<file path="src/rtl/spi_ram_master_if.sv">
// Command/SPI bundle for spi_ram_master: request handshake, serial pins, read return.
// master = the serialiser block itself; slave = the host issuing commands plus the SPI target.
// Carries no logic; timing and backpressure are defined by spi_ram_master.
interface spi_ram_master_if #(
  parameter int MEM_WIDTH = 8
);
  logic                 req_valid;
  logic                 req_ready;
  logic [1:0]           req_cmd;
  logic [MEM_WIDTH-1:0] req_data;
  logic                 SS_n;
  logic                 MOSI;
  logic                 MISO;
  logic [MEM_WIDTH-1:0] rd_data;
  logic                 rd_valid;
  logic                 busy;

  modport master (
    input  req_valid, req_cmd, req_data, MISO,
    output req_ready, SS_n, MOSI, rd_data, rd_valid, busy
  );

  modport slave (
    output req_valid, req_cmd, req_data, MISO,
    input  req_ready, SS_n, MOSI, rd_data, rd_valid, busy
  );
endinterface

</file>
<file path="src/rtl/spi_ram_master.sv">
// Serialises {cmd,data} RAM commands onto SS_n/MOSI and deserialises 8-bit MISO read replies.
// Latency: SS_n low 11 cycles (writes/rd-addr) or 11+RD_WAIT+MEM_WIDTH cycles (rd-data); rd_valid in STOP.
// Backpressure: req_ready only in IDLE, so one command in flight; requests elsewhere are ignored.
module spi_ram_master #(
  parameter int MEM_WIDTH = 8,
  parameter int ADDR_SIZE = 8,  // must equal MEM_WIDTH: address and data share the payload field
  parameter int RD_WAIT   = 2   // 1..15 turnaround cycles before the first MISO sample
) (
  input  logic              clk,
  input  logic              rst,
  spi_ram_master_if.master  bus
);

  localparam int         FRAME_W    = 2 + ADDR_SIZE;
  localparam logic [3:0] SHIFT_LAST = 4'(FRAME_W - 1);
  localparam logic [3:0] TURN_LAST  = 4'(RD_WAIT - 1);
  localparam logic [3:0] CAP_LAST   = 4'(MEM_WIDTH - 1);

  typedef enum logic [2:0] {
    IDLE    = 3'd0,
    START   = 3'd1,
    SHIFT   = 3'd2,
    TURN    = 3'd3,
    CAPTURE = 3'd4,
    STOP    = 3'd5
  } state_t;

  state_t               state;
  state_t               next_state;
  logic [FRAME_W-1:0]   frame;
  logic                 rd_frame;
  logic [3:0]           cnt;
  logic [MEM_WIDTH-1:0] cap_sr;
  logic [MEM_WIDTH-1:0] rd_data_q;
  logic                 accept;
  logic                 ss_n_c;
  logic                 mosi_c;
  logic                 ready_c;
  logic                 busy_c;
  logic                 rd_valid_c;
  logic                 cap_done;

  // State register; reset always lands in IDLE regardless of what is in flight.
  always_ff @(posedge clk) begin
    if (rst) state <= IDLE;
    else     state <= next_state;
  end

  // Next-state and pin decode; START repeats the R/W select bit before the full 10-bit shift.
  always_comb begin
    next_state = state;
    accept     = 1'b0;
    ss_n_c     = 1'b0;
    mosi_c     = 1'b0;
    ready_c    = 1'b0;
    busy_c     = 1'b1;
    rd_valid_c = 1'b0;
    cap_done   = 1'b0;
    case (state)
      IDLE: begin
        ss_n_c  = 1'b1;
        ready_c = 1'b1;
        busy_c  = 1'b0;
        if (bus.req_valid) begin
          accept     = 1'b1;
          next_state = START;
        end
      end
      START: begin
        mosi_c     = frame[FRAME_W-1];
        next_state = SHIFT;
      end
      SHIFT: begin
        mosi_c = frame[FRAME_W-1];
        if (cnt == SHIFT_LAST) next_state = rd_frame ? TURN : STOP;
      end
      TURN: begin
        if (cnt == TURN_LAST) next_state = CAPTURE;
      end
      CAPTURE: begin
        if (cnt == CAP_LAST) begin
          cap_done   = 1'b1;
          next_state = STOP;
        end
      end
      STOP: begin
        ss_n_c     = 1'b1;
        rd_valid_c = rd_frame;
        next_state = IDLE;
      end
      default: begin
        ss_n_c     = 1'b1;
        next_state = IDLE;
      end
    endcase
  end

  // Frame word: loaded on acceptance, shifted MSB-out once per SHIFT cycle.
  always_ff @(posedge clk) begin
    if (rst) begin
      frame    <= '0;
      rd_frame <= 1'b0;
    end else if (accept) begin
      frame    <= {bus.req_cmd, bus.req_data};
      rd_frame <= (bus.req_cmd == 2'b11);
    end else if (state == SHIFT) begin
      frame <= {frame[FRAME_W-2:0], 1'b0};
    end
  end

  // Shared phase counter: restarts on every state change, runs only in timed states.
  always_ff @(posedge clk) begin
    if (rst)                                                   cnt <= '0;
    else if (next_state != state)                              cnt <= '0;
    else if (state == SHIFT || state == TURN || state == CAPTURE) cnt <= cnt + 4'd1;
    else                                                       cnt <= '0;
  end

  // MISO deserialiser; X on MISO during CAPTURE is deliberately passed through unfiltered.
  always_ff @(posedge clk) begin
    if (rst)                   cap_sr <= '0;
    else if (state == CAPTURE) cap_sr <= {cap_sr[MEM_WIDTH-2:0], bus.MISO};
  end

  // Read word publishes on entry to STOP so rd_data and rd_valid coincide; a reset drops a partial word.
  always_ff @(posedge clk) begin
    if (rst)           rd_data_q <= '0;
    else if (cap_done) rd_data_q <= {cap_sr[MEM_WIDTH-2:0], bus.MISO};
  end

  assign bus.SS_n      = ss_n_c;
  assign bus.MOSI      = mosi_c;
  assign bus.req_ready = ready_c;
  assign bus.busy      = busy_c;
  assign bus.rd_valid  = rd_valid_c;
  assign bus.rd_data   = rd_data_q;

endmodule

</file>
<file path="src/flat_wrapper.sv">
// flat-port wrapper written by rule: the top's interface ports become plain ports
module spi_ram_master_flat 
#(
  parameter int MEM_WIDTH = 8,
  parameter int ADDR_SIZE = 8,                                                                   
  parameter int RD_WAIT   = 2                                                          
)
  (clk, rst, bus_req_valid, bus_req_cmd, bus_req_data, bus_MISO, bus_req_ready, bus_SS_n, bus_MOSI, bus_rd_data, bus_rd_valid, bus_busy);
  spi_ram_master_if #(.MEM_WIDTH(MEM_WIDTH)) bus_i ();
  input  logic clk;
  input  logic rst;
  input wire logic [$bits(bus_i.req_valid)-1:0] bus_req_valid;
  input wire logic [$bits(bus_i.req_cmd)-1:0] bus_req_cmd;
  input wire logic [$bits(bus_i.req_data)-1:0] bus_req_data;
  input wire logic [$bits(bus_i.MISO)-1:0] bus_MISO;
  output wire logic [$bits(bus_i.req_ready)-1:0] bus_req_ready;
  output wire logic [$bits(bus_i.SS_n)-1:0] bus_SS_n;
  output wire logic [$bits(bus_i.MOSI)-1:0] bus_MOSI;
  output wire logic [$bits(bus_i.rd_data)-1:0] bus_rd_data;
  output wire logic [$bits(bus_i.rd_valid)-1:0] bus_rd_valid;
  output wire logic [$bits(bus_i.busy)-1:0] bus_busy;
  assign bus_i.req_valid = bus_req_valid;
  assign bus_i.req_cmd = bus_req_cmd;
  assign bus_i.req_data = bus_req_data;
  assign bus_i.MISO = bus_MISO;
  assign bus_req_ready = bus_i.req_ready;
  assign bus_SS_n = bus_i.SS_n;
  assign bus_MOSI = bus_i.MOSI;
  assign bus_rd_data = bus_i.rd_data;
  assign bus_rd_valid = bus_i.rd_valid;
  assign bus_busy = bus_i.busy;
  spi_ram_master #(.MEM_WIDTH(MEM_WIDTH), .ADDR_SIZE(ADDR_SIZE), .RD_WAIT(RD_WAIT)) u_core (.clk(clk), .rst(rst), .bus(bus_i));
endmodule
</file>
<file path="config.mk">
export PLATFORM = ihp-sg13g2
export DESIGN_NAME = spi_ram_master_flat
export DESIGN_NICKNAME = d
export VERILOG_FILES = /design/src/rtl/spi_ram_master_if.sv /design/src/rtl/spi_ram_master.sv /design/src/flat_wrapper.sv
export SDC_FILE = /design/constraint.sdc
export NUM_CORES = 1
export LEC_CHECK = 0
export BUFFER_PORTS_ARGS = -buffer_cell sg13g2_buf_2
export CORE_UTILIZATION = 56
export CTS_BUF_LIST = sg13g2_buf_4 sg13g2_buf_8
export CTS_CLUSTER_DIAMETER = 60
export DETAILED_ROUTE_END_ITERATION = 7
export GPL_ROUTABILITY_DRIVEN = 0
export PLACE_DENSITY = 0.89
export SLEW_MARGIN = 5
export SYNTH_ARGS = -nofsm -noshare
export SYNTH_HDL_FRONTEND = slang
export SYNTH_SLANG_ARGS = --single-unit
export TNS_END_PERCENT = 10
</file>
<file path="constraint.sdc">
create_clock -name clk -period 2.1 [get_ports clk]
set_input_delay 0.21 -clock clk [delete_from_list [all_inputs] [get_ports clk]]
set_output_delay 0.21 -clock clk [all_outputs]
set_load 0.05 [all_outputs]
</file>
* Word-level counts from Yosys, hierarchy flattened *
Index checks and enable logic that the tools add are counted.
Widths: inputs -> output; s select.

storage, ports and cells
  register bits after elaboration = 33
  input port bits = 14
  word-level logic and storage cells = 42

operators by class
  add/sub/neg operators = 1
  equal/unequal tests = 10
  muxes and demuxes = 17
  bitwise gates (word level) = 1
  reductions and logical operators = 7

operators by type and width
  kind                 number
  $mux 10              2
  $mux 3               5
  $pmux 3 s5           1
  $mux 1               9
  $eq 3x2->1 const B   2
  $eq 3x3->1 const B   2
  $add 4x1->4 const B  1
  $eq 4x1->1 const B   1
  $eq 4x3->1 const B   1
  $eq 4x4->1 const B   1
  $reduce_or 4->1      1
  $eq 3x1->1 const B   1
  $logic_not 3->1      1
  $ne 3x3->1           1
  $reduce_or 3->1      1
  $eq 2x2->1 const B   1
  $logic_or 1x1->1     2
  $reduce_bool 2->1    1
  $reduce_or 2->1      1
  $not 1->1            1

* Depth between registers and ports, before layout *
Gate-level depths: netlist of run 1.

  depth after elaboration = 5
  mapped depth = 8
  gate-level depth less buffers = 5

* Least setup slack after synthesis of run 1 *
OpenSTA, ideal clock, no wires.

  path type = register -> output
  start = register u_core.state[1]
  end = output bus_rd_valid
  arrival time = 892 ps
  setup slack = 998 ps
  stages on the path, launching flop included = 5
  buffers on the path = 1
  cell sequence = dfrbpq_1 buf_16 inv_1 nand2_1 nor3_1

between the ends
  word-level cells in the longest chain between the ends = 2

ends and longest elaborated chain
  element                 line                  source
  start, declared         spi_ram_master.sv:28  state_t state;
  start signal, assigned  spi_ram_master.sv:46  else state <= next_state;
  $eq 3x3->1              spi_ram_master.sv:59  case (state)
  $mux 1                  spi_ram_master.sv:59
  end, declared           flat_wrapper.sv:20    output wire logic [$bits(bus_i.rd_valid)-1:0] bus_rd_valid;

No other way between the ends.

* Worst setup path after layout of run 1 *
  start = register u_core.state[2]
  end = output bus_busy

between the ends
  word-level cells in the longest chain between the ends = 2

ends and longest elaborated chain
  element          line                  source
  $logic_not 3->1  spi_ram_master.sv:59
  $mux 1           spi_ram_master.sv:59
  end, declared    flat_wrapper.sv:21    output wire logic [$bits(bus_i.busy)-1:0] bus_busy;

No other way between the ends.

==> results_dict.tcl, run 1 <==
set metrics [dict create \
    dpl-instance-area_sq_um 3640 \
    p_clk_frac 0.241 \
    yosys_warnings 1 \
    status "finished, final reports clean" \
    holdCritPathClass "in -> reg" \
    area_growth_pct 16.0 \
    nets 275 \
    cts_hold_buffers 0 \
    fmax_mhz 759 \
    cp_top_family "buffers and inverters" \
    seq_area_frac_synth 0.492 \
    cts_made_buffers 9 \
    pwr-share-seq 0.664 \
    clockBufferDepth 2 \
    critPathBufInv 4 \
    vdd_drop_max_mv 2.47 \
    ys_seq_elements 33 \
    rr_worst_depth 7 \
    worst_path_largest_cell_delay_ns 0.21 \
    place_inst 250 \
    comb_power_share 0.095 \
    leakage_nw 122 \
    postSynthAreaPerCell_sq_um 17.5 \
    cts_tree "done" \
    worstSetupEndpointType "output port" \
    final_hold_viol_count 0 \
    cts_resized 0 \
    slew_headroom 0.901 \
    tns_ns 0 \
    clk_pin_slew_ns 0.04 \
    switching_share 0.182 \
    grt_start_max_net_pins 9 \
    skew_ns 0.00689 \
    num_rows 19 \
    num_io_pins 27 \
    r2r_slack_ns 0.86 \
    synthCells 188 \
    start_util 0.599 \
    cp-start-kind "flop" \
    design.core.area_sq_um 5480 \
    rsz0062_at_grt "false" \
    vias 1450 \
    drv_fanout 0 \
    worst_pin_slew_ns 0.249 \
    die_w_um 112 \
    grt-ovfl-total 0 \
    worstSetupPathType "reg -> out" \
    final_area_sq_um 3810 \
    fin_ws_ns 0.783 \
    synthDistinctLibCells 32 \
    ctsHtreeMaxLevel 3 \
    grt_first_pass_wirelength_um 8960 \
    path_depth 5 \
    num_antenna_cells 0 \
    intPower_mw 1.09 \
    holdPathStages 2 \
    worstPathRequired_ns 1.89 \
    drt_iter0_drc 128 \
    drc_errors 0 \
    antenna_found_initial 0 \
    worstPathMaxFanout 8 \
    setup_viol 0 \
    grt_pass1_vias 1496 \
    whs_endpoint "u_core.cap_sr[2]$_SDFFE_PP0P_" \
    die_h_um 112 \
    final_antenna_net_count 0 \
    root_buffer "buf_4" \
    layout_common_cells "dfrbpq_1 (33), tiehi (33), nand2_1 (30)" \
    wl_per_cell_um 20.3 \
    cp_slowest_cell "dfrbpq_1" \
    clock_sinks 33 \
    timing.rr.start "u_core.state[0]$_SDFF_PP0_" \
    fin_cells 266 \
    worstPathArrival_ns 1.11 \
    clk_latency_ns 0.23 \
    cp_common_cell "buf_1" \
    drv_slew 0 \
    r2r-end "u_core.frame[5]$_SDFFE_PP0P_" \
    port_buffers 26 \
    switchingPower_mw 0.243 \
    worstHoldStart "rst" \
    place_ws_ns 0.884 \
    die_area_sq_um 12500 \
    grt_usage 0.0665 \
    vias_per_cell 5.45 \
    synthesis.area_sq_um 3280 \
    p_per_area_nw_per_um2 350 \
    num_tap_cells 0 \
    cap_viol_max_count 0 \
    drive_gt1_frac 0.248 \
    cp_cell_sequence "buf_1 > nor3_2 > buf_1 > inv_1 > buf_2" \
    dr.pass1.iters 4 \
    post-route-period-util 0.627 \
    period_minus_slack_ns 1.32 \
    hpwlAfterDp_um 4100 \
    cts_setup_buffers 0 \
    wl_um 5390 \
]
## Yosys cell counts (all sizes together)
library cell / instances / area share
nor3: 13 / 0.054
nand2b: 3 / 0.0099
nor2b: 8 / 0.022
a22oi: 3 / 0.0099
o21ai: 2 / 0.0055
or2: 1 / 0.0028
and2: 3 / 0.0094
a21oi: 22 / 0.074
nor2: 17 / 0.040
nand3: 4 / 0.011
tiehi: 1 / 0.0022
nand2: 40 / 0.099
nand4: 1 / 0.0033
buf: 12 / 0.069
nor4: 1 / 0.0033
inv: 5 / 0.0083
xor2: 2 / 0.0088
xnor2: 2 / 0.0088
nand3b: 2 / 0.0077
dfrbpq: 33 / 0.49
mux2: 2 / 0.011
a221oi: 9 / 0.040
a21o: 2 / 0.0077
## layer usage
layer	GRT usage	wire length, um
Metal4	0	145
Metal5	0	0
Metal2	0.173	2950
Metal3	0.102	2290
## kinds of logic after synthesis
| logic type | after synthesis | synth area share |
|---|---|---|
| buffers and inverters | 17 | 0.0774 |
| AO/OA/AOI/OAI | 38 | 0.137 |
| multiplexers | 2 | 0.0111 |
| other | 1 | 0.00221 |
| XOR/XNOR | 4 | 0.0177 |
| AND/OR/NAND/NOR | 93 | 0.262 |
| flip-flops | 33 | 0.492 |
## power groups by stage
stage / sequential (mW) / combinational (mW) / clock, mW
floorplan: 0.893 / 0.106 / 0
global placement: 0.895 / 0.122 / 0
detailed placement: 0.896 / 0.125 / 0
CTS: 0.886 / 0.126 / 0.328
global route: 0.887 / 0.140 / 0.358
finish: 0.886 / 0.127 / 0.321
## state kept, by name, summed over array words and instances (netlist names)
name and flops:
u_core.cap_sr 7, u_core.bus.rd_data 8, u_core.frame 10, u_core.rd_frame 1, u_core.state 3, u_core.cnt 4
## per-stage QoR
step            util  hold WS (ns)  total power [mW]
4_1_cts        0.695         0.141              1.34
3_5_place_dp   0.664         0.292              1.02
6_report       0.695         0.150              1.33
3_3_place_gp   0.664         0.281              1.02
2_1_floorplan      -         0.273             0.999
5_1_grt        0.695         0.136              1.39
## worst max-delay path by stage
stage,startpoint,to
5_1_grt,u_core.state[2]$_SDFF_PP0_,bus_busy
6_report,u_core.state[2]$_SDFF_PP0_,bus_busy
3_5_place_dp,u_core.state[0]$_SDFF_PP0_,u_core.frame[5]$_SDFFE_PP0P_
2_1_floorplan,u_core.state[1]$_SDFF_PP0_,bus_rd_valid
4_1_cts,u_core.state[1]$_SDFF_PP0_,bus_req_ready
3_3_place_gp,u_core.state[0]$_SDFF_PP0_,u_core.bus.rd_data[6]$_SDFFE_PP0P_
## area by class of cell
class / count / area (sq um)
Fill cell: 269 / 1670
Sequential cell: 33 / 1620
Multi-Input combinational cell: 137 / 1410
Timing Repair Buffer: 42 / 352
Tie cell: 33 / 240
Clock buffer: 9 / 131
Clock inverter: 7 / 38.1
Inverter: 5 / 27.2
No activity file was read; power rests on OpenSTA's default activity.
==> run 2, diff against run 1 <==
- ABC_AREA: unset -> 1
- CORE_UTILIZATION: 56 -> 52
- PLACE_DENSITY: 0.89 -> 0.88
- clock period: 2.1 -> 1.2 ns (I/O delays scaled with it)
==> results_dict.tcl, run 2 <==
set metrics [dict create \
    r2r-end "u_core.cnt[1]$_SDFF_PP0_" \
    seq_area_frac_synth 0.560 \
    die_w_um 110 \
    nets 266 \
    slew_headroom 0.933 \
    dr.pass1.iters 4 \
    clk_latency_ns 0.22 \
    cts_tree "done" \
    synth_commonest_cells "dfrbpq_1 (33), a21oi_1 (31), inv_1 (21)" \
    postSynthAreaPerCell_sq_um 16.4 \
    metal2_length_um 2780 \
    worstPathArrival_ns 0.95 \
    status "finished, final reports clean" \
    metal4WireLength_um 185 \
    wl_um 4920 \
    setup_viol 0 \
    worst_pin_slew_ns 0.168 \
    worstHoldStart "rst" \
    num_rows 19 \
    drc_errors 0 \
    p_per_area_nw_per_um2 650 \
    num_io_pins 27 \
    largest-register "u_core.frame" \
    post-route-period-util 0.895 \
    timing.rr.start "u_core.state[1]$_SDFF_PP0_" \
    die_h_um 110 \
    worstSetupEndpointType "output port" \
    drv_slew 0 \
    worst_path_largest_cell_delay_ns 0.23 \
    antenna_found_initial 0 \
    crit_start "u_core.state[1]$_SDFF_PP0_" \
    synthDistinctLibCells 23 \
    layout_common_cells "dfrbpq_1 (33), tiehi (33), a21oi_1 (31)" \
    port_buffers 26 \
    cp_slowest_cell "dfrbpq_1" \
    hpwlAfterDp_um 3880 \
    drv_fanout 0 \
    crit_end "bus_MOSI" \
    num_antenna_cells 0 \
    holdCritPathClass "in -> reg" \
    fmax_mhz 931 \
    synth_flop_cell "dfrbpq_1" \
    clockBufferDepth 2 \
    holdWs_ns 0.0691 \
    grt_start_max_net_pins 9 \
    vdd_drop_max_mv 5.69 \
    wl_metal3_um 1960 \
    vias 1326 \
    final_antenna_net_count 0 \
    yosys_warnings 1 \
    synthesis.area_sq_um 2890 \
    clk_pin_slew_ns 0.04 \
    cp_top_family "buffers and inverters" \
    start_util 0.544 \
    synth_top_cell_by_area "dfrbpq_1" \
    drive_gt1_frac 0.230 \
    area_growth_pct 23.2 \
    place_ws_ns 0.180 \
    grt-ovfl-total 0 \
    rsz0062_at_grt "false" \
    num_tap_cells 0 \
    fin_ws_ns 0.126 \
    largest_register_ff_count 10 \
    grt_pass1_vias 1365 \
    root_buffer "buf_4" \
    ys_seq_elements 33 \
    cts_resized 0 \
    cap_viol_max_count 0 \
    clock_sinks 33 \
    synth_most_common_cell "dfrbpq_1" \
    drt_iter0_drc 108 \
    cts_made_buffers 9 \
    synthCells 176 \
    critPathBufInv 3 \
    grt_usage 0.0620 \
    yosys.area.top_type_share 0.560 \
    worstPathMaxFanout 4 \
    ctsHtreeMaxLevel 3 \
    wl_per_cell_um 19.1 \
    utilization 0.670 \
    path_depth 5 \
    tns_ns 0 \
    worstSetupPathType "reg -> out" \
    vias_per_cell 5.16 \
    cp-start-kind "flop" \
    die_area_sq_um 12000 \
    leakage_nw 126 \
    cp_cell_sequence "inv_4 > nor3_2 > inv_1 > a21oi_1 > buf_2" \
    rr_worst_depth 7 \
    period_minus_slack_ns 1.07 \
    design.core.area_sq_um 5310 \
    worstPathRequired_ns 1.08 \
    synth_area_leaders "dfrbpq_1 (56%), a21oi_1 (9.7%), o21ai_1 (5.3%)" \
    skew_ns 0.00416 \
    final_hold_viol_count 0 \
    r2r_slack_ns 0.16 \
    grt_first_pass_wirelength_um 8140 \
]
-- run 2: final cells by class --
class | instances | area, sq um
Fill cell | 268 | 1750
Sequential cell | 33 | 1620
Multi-Input combinational cell | 110 | 1040
Timing Repair Buffer | 38 | 325
Tie cell | 33 | 240
Inverter | 27 | 169
Clock buffer | 9 | 131
Clock inverter | 7 | 38.1
-- run 2: through the flow --
stage	power (mW)	cell area, sq um	std cells
after floorplan	1.70	3120	208
after global placement	1.76	3370	239
after detailed placement	1.76	3370	239
after CTS	2.32	3540	255
after global routing	2.40	3560	257
final	2.31	3560	257
-- run 2: layer usage --
metal,vias to the layer above,global-route usage,share of wire
Metal1,732,-,-
Metal2,569,0.170,0.56
Metal3,25,0.0879,0.40
Metal4,0,0.00121,0.038
Metal5,-,0,0
-- run 2: kinds of logic after synthesis --
logic type                synth area share
DFF                                  0.560
other                              0.00251
and+or+nand+nor                      0.168
xor gates and xnor gates            0.0101
AOI/OAI and AO/OA                    0.181
buffers and inverters               0.0779
-- run 2: power by group --
part | internal, mW | total (mW) | switching (mW)
clock | 0.292 | 0.558 | 0.266
sequential | 1.53 | 1.55 | 0.0186
combinational | 0.0671 | 0.203 | 0.136
-- run 2: how the worst min path moves through the flow --
stage,endpoint,slack (ns),cells after the start
2_1_floorplan,u_core.frame[9]$_SDFFE_PP0P_,0.17,1
3_3_place_gp,u_core.bus.rd_data[5]$_SDFFE_PP0P_,0.27,2
3_5_place_dp,u_core.bus.rd_data[7]$_SDFFE_PP0P_,0.28,2
4_1_cts,u_core.frame[9]$_SDFFE_PP0P_,0.06,2
5_1_grt,u_core.rd_frame$_SDFFE_PP0P_,0.07,2
6_report,u_core.frame[9]$_SDFFE_PP0P_,0.07,2
-- run 2: what timing repair did --
| action | in CTS | in global routing |
|---|---|---|
| setup buffers | 0 | 2 |
| hold buffers | 0 | 0 |
| setup endpoints to repair | 0 | 1 |
-- run 2: worst reg2reg max path: stages (launching register included) --
cell and delay [ns]:
dfrbpq_1 0.23, inv_4 0.05, nor3_2 0.13, buf_1 0.14
nand2_1 0.09, nand3_1 0.06, nand2_2 0.08, nor3_1 0.12
==> run 3, diff against run 2 <==
- MAX_ROUTING_LAYER: unset -> Metal4
==> results_dict.tcl, run 3 (synthesis results as in run 2) <==
set metrics [dict create \
    cp-start-kind "flop" \
    num-fill-cells 268 \
    vdd_drop_max_mv 5.69 \
    root_buffer "buf_4" \
    clockBufferDepth 2 \
    grt_first_pass_wirelength_um 8170 \
    die_area_sq_um 12000 \
    r2r-end "u_core.cnt[1]$_SDFF_PP0_" \
    worstHoldStart "rst" \
    final_hold_viol_count 0 \
    grt_start_max_net_pins 9 \
    tns_ns 0 \
    cap_viol_max_count 0 \
    rr_worst_depth 7 \
    worstPathMaxFanout 4 \
    p_per_area_nw_per_um2 650 \
    vias 1318 \
    seq_area_sq_um 1620 \
    hpwlAfterDp_um 3880 \
    cts_tree "done" \
    period_minus_slack_ns 1.08 \
    rsz0062_at_grt "false" \
    place_inst 239 \
    start_util 0.544 \
    wl_um 4910 \
    holdCritPathClass "in -> reg" \
    status "finished, final reports clean" \
    drt_iter0_drc 131 \
    nets 266 \
    grt_usage 0.0864 \
    die_w_um 110 \
    clk_latency_ns 0.22 \
    fin_cells 257 \
    drc_errors 0 \
    antenna_found_initial 0 \
    post-route-period-util 0.898 \
    area_growth_pct 23.2 \
    cts_hold_buffers 0 \
    leakage_nw 126 \
    worstSetupEndpointType "output port" \
    cts_made_buffers 9 \
    largest-register "u_core.frame" \
    clock_sinks 33 \
    drv_slew 0 \
    grt-ovfl-total 0 \
    ctsHtreeMaxLevel 3 \
    utilization 0.670 \
    drv_fanout 0 \
    die_h_um 110 \
    worst_pin_slew_ns 0.159 \
    wl_per_cell_um 19.1 \
    num_io_pins 27 \
    worstSetupPathType "reg -> out" \
    slew_headroom 0.936 \
    dr.pass1.iters 4 \
    timing.rr.start "u_core.state[1]$_SDFF_PP0_" \
    fmax_mhz 928 \
    worstPathRequired_ns 1.08 \
    setup_viol 0 \
    design.core.area_sq_um 5310 \
    num_antenna_cells 0 \
    grt_pass1_vias 1380 \
    num_rows 19 \
    worstPathArrival_ns 0.96 \
    port_buffers 26 \
    final_antenna_net_count 0 \
    r2r_slack_ns 0.15 \
    num_tap_cells 0 \
    drive_gt1_frac 0.230 \
    holdWs_ns 0.0700 \
    crit_end "bus_MOSI" \
    vias_per_cell 5.13 \
    crit_start "u_core.state[1]$_SDFF_PP0_" \
    largest_register_ff_count 10 \
    clk_pin_slew_ns 0.04 \
    layout_common_cells "dfrbpq_1 (33), tiehi (33), a21oi_1 (31)" \
    skew_ns 0.00395 \
    multi_input_area_sq_um 1040 \
]
## run 3: cell counts in the layout (fill, tap and decap cells not counted)
No cell type changed its count.
## run 3: critical path: stages, from the launching register on
cell and delay [ns]:
dfrbpq_1 0.23, inv_4 0.05, nor3_2 0.14, inv_1 0.07
a21oi_1 0.09, buf_2 0.16
## run 3: power breakdown
part           total [mW]  switching, mW  internal [mW]
Combinational       0.202          0.135         0.0671
Clock               0.558          0.266          0.292
Sequential           1.55         0.0182           1.53
## run 3: cell type report
type                    instances  share of cell area
clock buffers                   9              0.0367
clock inverters                 7              0.0107
inverters                      27              0.0474
multi-input cells             110               0.292
flip-flops and latches         33               0.455
tie cells                      33              0.0673
repair buffers                 38              0.0913
## run 3: layer usage
layer   wire, um  GRT usage  share of wire  vias to the layer above
Metal1         -          -              -                      735
Metal4       236    0.00121          0.048                        0
Metal2      2730      0.170           0.56                      545
Metal3      1940     0.0876           0.39                       38
Metal5         0          -              0                        -
## run 3: timing repair
item                                    4_1_cts  5_1_grt
hold endpoints to repair                      0        0
endpoints found under the setup margin        0        1
gates resized for setup                       0        0
setup buffers                                 0        2
## run 3: worst min-delay path by stage
stage / depth (start not counted) / end
after detailed placement: 2 / u_core.bus.rd_data[7]$_SDFFE_PP0P_
after global routing: 2 / u_core.rd_frame$_SDFFE_PP0P_
final: 2 / u_core.frame[9]$_SDFFE_PP0P_
after CTS: 2 / u_core.frame[9]$_SDFFE_PP0P_
after global placement: 2 / u_core.bus.rd_data[5]$_SDFFE_PP0P_
after floorplan: 1 / u_core.frame[9]$_SDFFE_PP0P_
## run 3: stage by stage
stage               total power [mW]  instance area (sq um)  worst slack (ns)
CTS                             2.32                   3540            0.0235
floorplan                       1.70                   3120            0.0707
finish                          2.31                   3560             0.123
detailed placement              1.76                   3370             0.180
global route                    2.40                   3560            0.0592
global placement                1.76                   3370             0.214
